<file path="src/rtl/legv8_cpu_sc.sv">
// ---------------------------------------------------------------------------
// legv8_cpu_sc : single-cycle LEGv8 datapath/control core
//
// Owns the program counter, instruction decode, ALU, branch resolution and
// the writeback mux. Instruction memory, register file and data memory are
// external. The core drives their addresses and controls and consumes their
// read data combinationally. Only the PC is state. Every instruction
// completes in one CLOCK cycle.
//
// Ports
//   CLOCK            in   1  clock, PC updates on the rising edge
//   RESET            in   1  asynchronous active-high reset (PC -> 0)
//   INSTRUCTION      in  32  instruction at PC (combinational imem)
//   REG_DATA1        in  64  regfile read data for READ_REG_1
//   REG_DATA2        in  64  regfile read data for READ_REG_2
//   data_memory_out  in  64  dmem read data at ALU_Result_Out
//   READ_REG_1       out  5  Rn
//   READ_REG_2       out  5  REG2LOC ? Rt : Rm
//   WRITE_REG        out  5  Rd/Rt
//   ALU_Result_Out   out 64  ALU result, also the dmem address
//   WRITE_REG_DATA   out 64  MemtoReg ? data_memory_out : ALU_Result_Out
//   PC               out 64  current program counter (registered)
//   REG2LOC, REGWRITE, MEMREAD, MEMWRITE, BRANCH  out 1  decoded controls
//
// Configuration
//   CPU_SC_IMM_ARITH_EN : when defined, the core also decodes ADDI and SUBI
//                         (zero-extended imm12). When it is undefined, those
//                         encodings decode as NOP.
// ---------------------------------------------------------------------------
module legv8_cpu_sc (
  input  logic        CLOCK,
  input  logic        RESET,
  input  logic [31:0] INSTRUCTION,
  input  logic [63:0] REG_DATA1,
  input  logic [63:0] REG_DATA2,
  input  logic [63:0] data_memory_out,
  output logic [4:0]  READ_REG_1,
  output logic [4:0]  READ_REG_2,
  output logic [4:0]  WRITE_REG,
  output logic [63:0] ALU_Result_Out,
  output logic [63:0] WRITE_REG_DATA,
  output logic [63:0] PC,
  output logic        REG2LOC,
  output logic        REGWRITE,
  output logic        MEMREAD,
  output logic        MEMWRITE,
  output logic        BRANCH
);

  typedef enum logic [2:0] {
    ALU_ADD   = 3'd0,
    ALU_SUB   = 3'd1,
    ALU_AND   = 3'd2,
    ALU_ORR   = 3'd3,
    ALU_PASSB = 3'd4
  } alu_op_e;

  localparam logic [10:0] OPC_ADD  = 11'b10001011000;
  localparam logic [10:0] OPC_SUB  = 11'b11001011000;
  localparam logic [10:0] OPC_AND  = 11'b10001010000;
  localparam logic [10:0] OPC_ORR  = 11'b10101010000;
  localparam logic [10:0] OPC_LDUR = 11'b11111000010;
  localparam logic [10:0] OPC_STUR = 11'b11111000000;
  localparam logic [7:0]  OPC_CBZ  = 8'b10110100;
  localparam logic [5:0]  OPC_B    = 6'b000101;

  logic [63:0] pc_q;
  logic [63:0] pc_d;

  logic        reg2loc_s;
  logic        alusrc_s;
  logic        imm12_sel_s;   // ALUSrc picks imm12 instead of imm9
  logic        memtoreg_s;
  logic        regwrite_s;
  logic        memread_s;
  logic        memwrite_s;
  logic        branch_s;
  logic        uncond_s;
  alu_op_e     alu_op_s;

  logic        is_addi_s;
  logic        is_subi_s;

  logic [63:0] imm9_sext_s;
  logic [63:0] imm12_zext_s;
  logic [63:0] br26_off_s;
  logic [63:0] cbz19_off_s;
  logic [63:0] alu_b_s;
  logic [63:0] alu_res_s;
  logic        alu_zero_s;

`ifdef CPU_SC_IMM_ARITH_EN
  assign is_addi_s = (INSTRUCTION[31:22] == 10'b1001000100);
  assign is_subi_s = (INSTRUCTION[31:22] == 10'b1101000100);
`else
  assign is_addi_s = 1'b0;
  assign is_subi_s = 1'b0;
`endif

  // Immediate fields. Branch offsets are word offsets, so they are shifted left by two.
  assign imm9_sext_s  = {{55{INSTRUCTION[20]}}, INSTRUCTION[20:12]};
  assign imm12_zext_s = {52'd0, INSTRUCTION[21:10]};
  assign br26_off_s   = {{36{INSTRUCTION[25]}}, INSTRUCTION[25:0], 2'b00};
  assign cbz19_off_s  = {{43{INSTRUCTION[23]}}, INSTRUCTION[23:5], 2'b00};

  // Main decoder. Unrecognised encodings fall through to all-zero controls (NOP).
  always_comb begin
    reg2loc_s   = 1'b0;
    alusrc_s    = 1'b0;
    imm12_sel_s = 1'b0;
    memtoreg_s  = 1'b0;
    regwrite_s  = 1'b0;
    memread_s   = 1'b0;
    memwrite_s  = 1'b0;
    branch_s    = 1'b0;
    uncond_s    = 1'b0;
    alu_op_s    = ALU_ADD;
    if (INSTRUCTION[31:21] == OPC_ADD) begin
      regwrite_s = 1'b1;
      alu_op_s   = ALU_ADD;
    end else if (INSTRUCTION[31:21] == OPC_SUB) begin
      regwrite_s = 1'b1;
      alu_op_s   = ALU_SUB;
    end else if (INSTRUCTION[31:21] == OPC_AND) begin
      regwrite_s = 1'b1;
      alu_op_s   = ALU_AND;
    end else if (INSTRUCTION[31:21] == OPC_ORR) begin
      regwrite_s = 1'b1;
      alu_op_s   = ALU_ORR;
    end else if (INSTRUCTION[31:21] == OPC_LDUR) begin
      alusrc_s   = 1'b1;
      memtoreg_s = 1'b1;
      regwrite_s = 1'b1;
      memread_s  = 1'b1;
      alu_op_s   = ALU_ADD;
    end else if (INSTRUCTION[31:21] == OPC_STUR) begin
      reg2loc_s  = 1'b1;
      alusrc_s   = 1'b1;
      memwrite_s = 1'b1;
      alu_op_s   = ALU_ADD;
    end else if (INSTRUCTION[31:24] == OPC_CBZ) begin
      reg2loc_s  = 1'b1;
      branch_s   = 1'b1;
      alu_op_s   = ALU_PASSB;   // zero test on Rt
    end else if (INSTRUCTION[31:26] == OPC_B) begin
      uncond_s   = 1'b1;
    end else if (is_addi_s || is_subi_s) begin
      alusrc_s    = 1'b1;
      imm12_sel_s = 1'b1;
      regwrite_s  = 1'b1;
      alu_op_s    = is_subi_s ? ALU_SUB : ALU_ADD;
    end else begin
      alu_op_s   = ALU_ADD;
    end
  end

  assign alu_b_s = alusrc_s ? (imm12_sel_s ? imm12_zext_s : imm9_sext_s) : REG_DATA2;

  // ALU. All arithmetic wraps modulo 2^64.
  always_comb begin
    alu_res_s = 64'd0;
    case (alu_op_s)
      ALU_ADD:   alu_res_s = REG_DATA1 + alu_b_s;
      ALU_SUB:   alu_res_s = REG_DATA1 - alu_b_s;
      ALU_AND:   alu_res_s = REG_DATA1 & alu_b_s;
      ALU_ORR:   alu_res_s = REG_DATA1 | alu_b_s;
      ALU_PASSB: alu_res_s = alu_b_s;
      default:   alu_res_s = 64'd0;
    endcase
  end

  assign alu_zero_s = (alu_res_s == 64'd0);

  // Next-PC selection. For CBZ the ALU passes Rt through, so alu_zero_s means Rt==0.
  always_comb begin
    pc_d = pc_q + 64'd4;
    if (uncond_s) begin
      pc_d = pc_q + br26_off_s;
    end else if (branch_s && alu_zero_s) begin
      pc_d = pc_q + cbz19_off_s;
    end else begin
      pc_d = pc_q + 64'd4;
    end
  end

  // Program counter. This is the only state in the core.
  always_ff @(posedge CLOCK or posedge RESET) begin
    if (RESET) begin
      pc_q <= 64'd0;
    end else begin
      pc_q <= pc_d;
    end
  end

  assign PC             = pc_q;
  assign READ_REG_1     = INSTRUCTION[9:5];
  assign READ_REG_2     = reg2loc_s ? INSTRUCTION[4:0] : INSTRUCTION[20:16];
  assign WRITE_REG      = INSTRUCTION[4:0];
  assign ALU_Result_Out = alu_res_s;
  assign WRITE_REG_DATA = memtoreg_s ? data_memory_out : alu_res_s;
  assign REG2LOC        = reg2loc_s;
  // Architectural writes are blocked while reset is held.
  assign REGWRITE       = regwrite_s & ~RESET;
  assign MEMWRITE       = memwrite_s & ~RESET;
  assign MEMREAD        = memread_s;
  assign BRANCH         = branch_s;

endmodule

</file>
<file path="config.mk">
export PLATFORM = ihp-sg13g2
export DESIGN_NAME = legv8_cpu_sc
export DESIGN_NICKNAME = d
export VERILOG_FILES = /design/src/rtl/legv8_cpu_sc.sv
export SDC_FILE = /design/constraint.sdc
export NUM_CORES = 1
export LEC_CHECK = 0
export ABC_AREA = 1
export BUFFER_PORTS_ARGS = -buffer_cell sg13g2_buf_4
export CORE_MARGIN = 20
export CORE_UTILIZATION = 60
export DETAILED_ROUTE_END_ITERATION = 16
export GPL_TIMING_DRIVEN = 0
export PLACE_DENSITY = 0.9
export SLEW_MARGIN = 20
export SYNTH_ARGS = -nofsm -noshare
export SYNTH_HDL_FRONTEND = slang
export SYNTH_SLANG_ARGS = --single-unit
</file>
<file path="constraint.sdc">
create_clock -name CLOCK -period 22.3 [get_ports CLOCK]
set_input_delay 2.23 -clock CLOCK [delete_from_list [all_inputs] [get_ports CLOCK]]
set_output_delay 2.23 -clock CLOCK [all_outputs]
set_load 0.005 [all_outputs]
</file>
Yosys cells after proc, flatten, opt, wreduce, memory -nomap -nowiden. Index checks and enable logic that the tools add are counted.

Output and inout bits: 212. Word-level logic and storage cells: 80. Bits of input ports: 226. Bits in registers: 64.

Multiplexer cells: 54. Add/subtract/negate cells: 5. Bitwise operators: 5. Equal/unequal tests: 12. Reduce and logical (&&, ||, !) cells: 3.

Operators by type and width (count): $pmux W64 S5 (1); $mux W64 (4); $add A64 B64 Y64 (3); $eq A11 B11 Y1 const B (6); $add A64 B3 Y64 const B (1); $and A64 B64 Y64 (1); $logic_not A64 Y1 (1); $or A64 B64 Y64 (1); $sub A64 B64 Y64 (1); $mux W1 (41); $mux W3 (7); $eq A8 B8 Y1 const B (1); $eq A3 B2 Y1 const B (2); $eq A6 B3 Y1 const B (1); $mux W5 (1); $eq A3 B1 Y1 const B (1); $eq A3 B3 Y1 const B (1); $logic_not A3 Y1 (1); $and A1 B1 Y1 (2); $logic_and A1 B1 Y1 (1); $not A1 Y1 (1).

Logic depth before layout (Yosys ltp). Gate-level depths: netlist of the first run.

Word-level depth: 14. Gate-level depth with buffers: 127. Mapped depth without buffers: 124.

Worst setup path before layout of the first run. Ideal clock, no wire load.

Path kind: input to register. Start: input port INSTRUCTION[23]. End: register pc_q[57], in the netlist PC[57]. Setup slack: 12.136 ns. Library setup time: 0.118 ns. Path buffers: 4. Arrival time: 10.046 ns. Stages on the path: 115. Required time: 22.182 ns. Cell sequence: buf_16 nor2_2 nand2_2 nor2b_2 buf_4 nand2_2 buf_8 buf_4 a21oi_2 nand3_1 nor2_2 nand4_1 nand3b_1 nor2b_2 o21ai_1 nand2b_2 nor2b_2 nand3_1 [79 not listed] nand2_1 nand2_2 nand2_2 nand2_2 nand2_1 nand2_2 nand2_2 nand2_2 nand2_1 nand2_2 nand2_2 nand2_2 nand2_1 nand2_2 nand2_2 nand2_1 nand2_1 nand2_2.

Word-level cells in the longest chain between the ends: 14. Elaborated cells on any way between the ends: 47. Those cells by class: add/sub: 4; eq/ne: 10; mux: 28; bitwise: 2; reduce/logical: 3.

Ends and longest elaborated chain: start: declaration (line 33) `input logic [31:0] INSTRUCTION,`; $eq A11 B11 Y1 (line 136) `end else if (INSTRUCTION[31:21] == OPC_STUR) begin`; $mux W1 (line 136); $mux W1 (line 130) `end else if (INSTRUCTION[31:21] == OPC_LDUR) begin`; $mux W1 (line 127) `end else if (INSTRUCTION[31:21] == OPC_ORR) begin`; $mux W1 (line 124) `end else if (INSTRUCTION[31:21] == OPC_AND) begin`; $mux W1 (line 121) `end else if (INSTRUCTION[31:21] == OPC_SUB) begin`; $mux W1 (line 118) `if (INSTRUCTION[31:21] == OPC_ADD) begin`; $mux W64 (line 157) `assign alu_b_s = alusrc_s ? (imm12_sel_s ? imm12_zext_s : imm9_sext_s) : REG_DATA2;`; $sub A64 B64 Y64 (tied with other cells) (line 164) `ALU_SUB: alu_res_s = REG_DATA1 - alu_b_s;`; $pmux W64 S5 * (line 162) `case (alu_op_s)`; net ALU_Result_Out[61] (line 40) `output logic [63:0] ALU_Result_Out,`; $logic_not A64 Y1 * (line 172) `assign alu_zero_s = (alu_res_s == 64'd0);`; $logic_and A1 B1 Y1 * (line 179) `end else if (branch_s && alu_zero_s) begin`; $mux W64 * (line 179); $mux W64 * (line 177) `if (uncond_s) begin`; net pc_d[57] (line 68) `logic [63:0] pc_d;`; end signal: assignment (line 191) `pc_q <= pc_d;`; end: declaration (line 67) `logic [63:0] pc_q;`.

Mark *: on every way through the listed nets, which the timed path passes. The rest lies on a longest branch.

Worst setup path after layout of the first run.
Start: input port INSTRUCTION[28]. End: register pc_q[62], in the netlist PC[62].

Word-level cells in the longest chain between the ends: 14. Elaborated cells on any way between the ends: 51. Those cells by class: add/sub: 2; eq/ne: 12; mux: 32; bitwise: 2; reduce/logical: 3.

Ends and longest elaborated chain (line): $eq A11 B11 Y1 / $eq A8 B8 Y1 (equally long branches) (136, 141); $mux W1 / $mux W3 (equally long branches) (136, 141); $mux W1 / $mux W3 (equally long branches) (130, 136); $mux W1 / $mux W3 (equally long branches) (127, 130); $mux W1 / $mux W3 (equally long branches) (124, 127); $mux W1 / $mux W3 (equally long branches) (121, 124); $mux W1 / $mux W3 (equally long branches) (118, 121); $mux W64 / $mux W3 (equally long branches) (157, 118); $sub A64 B64 Y64 (tied with other cells) (164); $pmux W64 S5 (162); $logic_not A64 Y1 (172); $logic_and A1 B1 Y1 (179); $mux W64 (179); $mux W64 * (177); net pc_d[62] (68).

Marks and branches as above.

==> results.yml, run 1 <==
status:
  status: "finished, violations left"
  violations: "max-fanout violations"
cells_and_area:
  postLayoutCoreUtil_pct: 81.5
  drive_above_1_share_pct: 24.0
  nets: 3061
  area_growth_pct: 32.6
  antennaDiodeCount: 0
  largest_reg_flops: 62
  fillerInstances: 1684
  finalNonFillerCells: 2835
  stdcell_area_um2: 30900
power_and_ir_drop:
  power.density_nw_per_um2: 26.0
  ir_worst_vdd_mv: 0.885
  leakage_uw: 0.718
synth:
  syn_area_um2: 23300
  synthXorXnorAreaFrac_pct: 11.0
  synth-seq-cells: 62
  yosysMostFrequentCell: "nand2_1"
  syn_area_per_cell_um2: 10.1
  synth_comb_area_leader: "simple AND/OR/NAND/NOR gates"
  synth.distinct_cells: 36
  synthTopCellsByArea: "dfrbpq_1 (13%), nand2_1 (13%), inv_1 (8.9%)"
  synth_common_cells: "nand2_1 (418), inv_1 (380), nor2_1 (248), a21oi_1 (223), o21ai_1 (204)"
  yosys_warnings: 1
  synth-simple-area-share_pct: 37.7
  yosysTopAreaCell: "dfrbpq_1"
  ys.flop_type: "dfrbpq_1"
  synthMuxAreaShare_pct: 2.80
  syn_inst: 2303
  synth_compound_area_share_pct: 19.5
  ys_seq_area_share_pct: 13.0
  synth_top_area_share_pct: 13.0
placed_design:
  post-place-ws_ps: 9430
  gp_congestion: 0.564
  numPortBuffers: 430
  hpwl_mm: 66.5
  place_area_um2: 30200
  place_inst: 2816
global_routing:
  antenna_found_initial: 0
  grt_start_max_net_pins: 17
  grtUsageTotal_pct: 17.6
  grt_pass1_wl_mm: 114
  overflow: 0
  grt_pass1_vias: 16100
clocking:
  cts-resized-gates: 0
  cts_buffer_depth: 2
  htreeDepth: 4
  cts_sinks: 62
  holdBufCountCts: 0
  cts_setup_buffers: 0
  clock_latency_ps: 300
  clk_pin_slew_ps: 30
  numCtsBuffers: 17
  cts_root_buf: "buf_8"
  cts_tree: "built"
detailed_routing:
  totalWireLength_mm: 77.4
  drtAntennaViolNets: 0
  num_vias: 17400
  avgViaCountPerCell: 6.14
  drt_iter0_markers: 1537
  wire_per_inst_um: 27.3
  firstDrtPassIters: 5
  drc: 0
critical_path:
  arrival_ps: 13140
  end_kind: "flip-flop"
  slowest_stage: "buf_1"
  start_kind: "input pin"
  r2r_cells: 42
  required_ps: 22470
  path_common_cell: "nand2_2"
  worst-setup-path-type: "input pin to flip-flop"
  crit_fanout: 8
  rrSetupSlack_ps: 19260
  slowest_delay_ps: 310
timing:
  drv_fanout: 1
  min_period_ps: 12970
  finClkSkew_ps: 12.2
  fmax_mhz: 77.1
  tns_ps: 0
  slew_violations: 0
  rsz0062_at_grt: "no"
  slew-limit-headroom_pct: 86.2
  finalHoldViolCount: 0
  setup-violations-final: 0
  fin_crit_sh_pct: 58.2
  worst_pin_slew_ps: 347
  fin_ws_ps: 9330
floorplan:
  die_y_um: 237
  num_rows: 51
  initial_core_util_pct: 61.5
  tapCellCount: 0
  core_um2: 37900
  die_area_um2: 56300
  io_pins: 438
  die_x_um: 237
run:
  max_cap_viol_count: 0
min_path:
  min-delay-path-class: "flip-flop to flip-flop"
  min_path_cells: 3
logic make-up after synthesis:
family / count (synthesis)
buf+inv: 492
xor+xnor: 177
flops: 62
simple gates: 1055
mux: 36
compound gates: 480
other cells: 1
cell type report:
cell class | instances | area (um^2) | area share [%]
Clock buffer | 17 | 749 | 2.42
Clock inverter | 2 | 10.9 | 0.0352
Timing Repair Buffer | 512 | 6840 | 22.1
Multi-Input combinational cell | 1748 | 16600 | 53.5
Buffer | 97 | 1540 | 4.99
Inverter | 395 | 2180 | 7.06
Sequential cell | 62 | 3040 | 9.82
Tie cell | 2 | 14.5 | 0.0469
worst max-delay path, delay by kind of cell:
| family | cells | cell delay, ps |
|---|---|---|
| compound gates | 16 | 1720 |
| buf+inv | 26 | 3680 |
| xor+xnor | 3 | 590 |
| simple gates | 54 | 4940 |
layout by cell type (no fill, tap or decap), drive strengths merged:
master  instances
a21o           11
a21oi         244
a22oi          21
and2            7
buf           626
dfrbpq         62
inv           397
mux2           36
nand2         546
nand2b         56
nand3         102
nand3b          8
nand4          10
nor2          260
nor2b          29
nor3           19
nor4            9
o21ai         204
or2             8
or4             1
tielo           2
xnor2         133
xor2           44
through the flow:
step | total power (uW) | hold WS, ps
2_1_floorplan | 443 | 346
3_3_place_gp | 623 | 354
3_5_place_dp | 638 | 374
4_1_cts | 800 | 381
5_1_grt | 847 | 408
6_report | 803 | 379
worst paths after layout:
check / start / endpoint
setup / recovery: INSTRUCTION[28] / PC[62]
hold / removal: PC[2] / PC[2]
setup reg to reg: PC[2] / PC[57]
hold reg to reg: PC[2] / PC[2]
max in group asynchronous: RESET / PC[8]
min in group asynchronous: RESET / PC[17]
routing by layer:
layer	vias up	wire, um	global-route usage, %
Metal5	-	203	0
Metal4	32	8470	2.27
Metal3	1176	32900	26.3
Metal2	7896	35800	43.8
Metal1	8312	-	-
power by group:
part	internal (uW)	switching, uW
combinational	192	213
clock	107	42.9
sequential	219	27.2
total	519	284
Note: power is estimated with default switching activity, not from simulation.
==> run 2: changes to the inputs <==
--- a/config.mk
+++ b/config.mk
@@ -5,13 +5,13 @@
 export SDC_FILE = /design/constraint.sdc
 export NUM_CORES = 1
 export LEC_CHECK = 0
-export ABC_AREA = 1
+export ABC_AREA = 0
 export BUFFER_PORTS_ARGS = -buffer_cell sg13g2_buf_4
 export CORE_MARGIN = 20
 export CORE_UTILIZATION = 60
 export DETAILED_ROUTE_END_ITERATION = 16
 export GPL_TIMING_DRIVEN = 0
-export PLACE_DENSITY = 0.9
+export PLACE_DENSITY = 0.85
 export SLEW_MARGIN = 20
 export SYNTH_ARGS = -nofsm -noshare
 export SYNTH_HDL_FRONTEND = slang
==> constraint.sdc (replaced) <==
create_clock -name CLOCK -period 12.21 [get_ports CLOCK]
set_input_delay 1.221 -clock CLOCK [delete_from_list [all_inputs] [get_ports CLOCK]]
set_output_delay 1.221 -clock CLOCK [all_outputs]
set_load 0.005 [all_outputs]
==> run 2 against run 1 <==
Compared with the run above: the flow still finishes with violations (max-fanout violations); count of clock-buffer cells in the layout stayed put; first-iteration DRC count grew to 2.6 times the previous value; sequential share of layout area is 2.7 points lower; wire length is 91% higher; synthesized cell count is 47% higher; via count is 72% higher; sequential power is 63% higher; total power is 93% higher; register-to-register slack worse by 10000 ps; clock skew hardly changed; core utilization is 7.8 points lower.
==> results.yml, run 2 <==
status:
  status: "finished, violations left"
  violations: "max-fanout violations"
synth:
  syn_area_per_cell_um2: 10.6
  ys_seq_area_share_pct: 8.47
  synth.distinct_cells: 39
  ys.flop_type: "dfrbpq_1"
  syn_inst: 3379
  yosysMostFrequentCell: "buf_1"
  synth_common_cells: "buf_1 (385), o21ai_1 (380), nand2_1 (291), a21oi_1 (260), nor2_1 (228)"
  syn_area_um2: 35800
  synth-seq-cells: 62
  yosysTopAreaCell: "o21ai_1"
  synthTopCellsByArea: "o21ai_1 (9.6%), dfrbpq_1 (8.5%), buf_1 (7.8%)"
  synth_top_area_share_pct: 9.62
  yosys_warnings: 1
clocking:
  clk_pin_slew_ps: 30
  cts_tree: "built"
  cts_sinks: 62
  clock_latency_ps: 300
  cts_root_buf: "buf_8"
  cts-resized-gates: 0
  cts_setup_buffers: 0
  htreeDepth: 4
  holdBufCountCts: 0
  numCtsBuffers: 17
  cts_buffer_depth: 2
cells_and_area:
  nets: 4140
  area_growth_pct: 19.5
  drive_above_1_share_pct: 13.6
  layout_commonest_cell: "buf_1"
  largest_reg_flops: 62
  layout_common_cells: "buf_1 (557), buf_4 (381), o21ai_1 (380), nand2_1 (291), a21oi_1 (260)"
  fillerInstances: 2947
  antennaDiodeCount: 0
critical_path:
  slowest_delay_ps: 370
  r2r_cells: 21
  worst-setup-path-type: "input pin to flip-flop"
  end_kind: "flip-flop"
  rr_startpoint: "PC[2]"
  arrival_ps: 11370
  start_kind: "input pin"
  crit_fanout: 8
  worst-path-buf-inv: 27
  slowest_stage: "nand4_1"
  reg2reg_to: "PC[51]"
  cp_top_family: "buffers and inverters"
  rrSetupSlack_ps: 9190
  required_ps: 12380
  path_common_cell: "buf_1"
min_path:
  holdPathEnd: "PC[63]"
  hold_start: "PC[63]"
  min-delay-path-class: "flip-flop to flip-flop"
  min_path_cells: 1
floorplan:
  die_x_um: 284
  die_area_um2: 80900
  tapCellCount: 0
  initial_core_util_pct: 61.7
  io_pins: 438
  num_rows: 63
  die_y_um: 284
  core_um2: 58100
global_routing:
  use_metal4_pct: 8.74
  overflow: 0
  antenna_found_initial: 0
  grt_pass1_vias: 26700
  grtUsageTotal_pct: 23.0
  busiest_layer: "Metal2"
  grt_use_metal2_pct: 50.5
  grt_pass1_wl_mm: 209
  use_metal3_pct: 34.1
  grt_start_max_net_pins: 17
placed_design:
  numPortBuffers: 343
  hpwl_mm: 125
  gp_congestion: 0.730
timing:
  slew-limit-headroom_pct: 62.4
  finalHoldViolCount: 0
  fmax_mhz: 89.3
  finClkSkew_ps: 11.7
  worst_pin_slew_ps: 944
  setup-violations-final: 0
  rsz0062_at_grt: "no"
  fin_hold_ws_ps: 294
  slew_violations: 0
  drv_fanout: 1
  min_period_ps: 11200
  fin_crit_sh_pct: 91.7
  tns_ps: 0
detailed_routing:
  wire_per_inst_um: 37.8
  drtAntennaViolNets: 0
  totalWireLength_mm: 148
  avgViaCountPerCell: 7.63
  num_vias: 29900
  drt_iter0_markers: 4031
  drc: 0
  firstDrtPassIters: 8
run:
  max_cap_viol_count: 0
power_and_ir_drop:
  leakage_uw: 1.23
  power.density_nw_per_um2: 36.2
  ir_worst_vdd_mv: 1.14
## run 2: changes by cell type in the layout (fill, tap and decap cells not counted), moves of 90 or more
cell | before | now
buf_1 | 146 | 557
a22oi_1 | 21 | 130
nand2_1 | 418 | 291
a221oi_1 | 0 | 90
o21ai_1 | 204 | 380
inv_1 | 382 | 154
nor3_1 | 17 | 128
nand2_2 | 128 | 0
## run 2: cell type report
| cell class | instances | area, um^2 | share of cell area (%) |
|---|---|---|---|
| tie cells | 2 | 14.5 | 0.0339 |
| clock buffers | 17 | 749 | 1.75 |
| inverters | 152 | 827 | 1.93 |
| repair buffers | 515 | 6230 | 14.5 |
| multi-input cells | 2643 | 27500 | 64.1 |
| flip-flops and latches | 62 | 3040 | 7.09 |
| clock inverters | 2 | 10.9 | 0.0254 |
| plain buffers | 521 | 4510 | 10.5 |
## run 2: stage by stage
stage / utilization (%) / instance area [um^2] / setup WS [ps] / std cells / total power (uW)
6_report: 73.8 / 42800 / 1010 / 3914 / 1550
5_1_grt: 73.8 / 42800 / 727 / 3914 / 1620
4_1_cts: 73.8 / 42800 / 1490 / 3914 / 1530
3_5_place_dp: 72.5 / 42100 / 1220 / 3895 / 1240
3_3_place_gp: 70.3 / 40800 / 3740 / 3723 / 1210
2_1_floorplan: - / 35900 / 5620 / 3380 / 865
## run 2: worst reg2reg max path: stages (launching register included)
cell	delay [ps]
dfrbpq_1	200
nor2b_1	110
buf_1	140
nand2_1	120
a221oi_1	170
o21ai_1	120
nand4_1	80
nand4_1	130
a21oi_2	110
o21ai_1	110
a21o_1	150
a21o_2	160
a21oi_2	130
nor2_2	80
o21ai_1	100
buf_4	140
a21o_2	130
nand3_1	170
a21o_1	180
nand2_1	80
mux2_1	200
xnor2_1	110
## run 2: per-layer routing
layer / vias up / wire (um)
Metal5: - / 4930
Metal4: 474 / 29500
Metal3: 3425 / 58700
Metal2: 13100 / 54800
Metal1: 12800 / -
## run 2: worst max path at each step
stage / slack (ps) / endpoint / cells past startpoint / from
floorplan: 5620 / PC[51] / 50 / INSTRUCTION[23]
global placement: 3740 / PC[43] / 38 / INSTRUCTION[25]
detailed placement: 1220 / PC[51] / 59 / INSTRUCTION[23]
CTS: 1490 / PC[44] / 61 / INSTRUCTION[23]
global route: 730 / PC[44] / 59 / INSTRUCTION[24]
finish: 1010 / PC[44] / 59 / INSTRUCTION[24]
## run 2: power by group
part	total (uW)	switching [uW]	internal, uW
clock network	281	84.4	196
registers	402	34.5	368
logic	867	466	400
total	1550	585	964
## run 2: kinds of logic after synthesis
family	after synthesis	synth area share (%)
simple gates	1339	34.2
compound gates	972	27.8
buf+inv	673	14.9
xor+xnor	214	8.67
mux	118	5.97
flops	62	8.47
other cells	1	0.0202
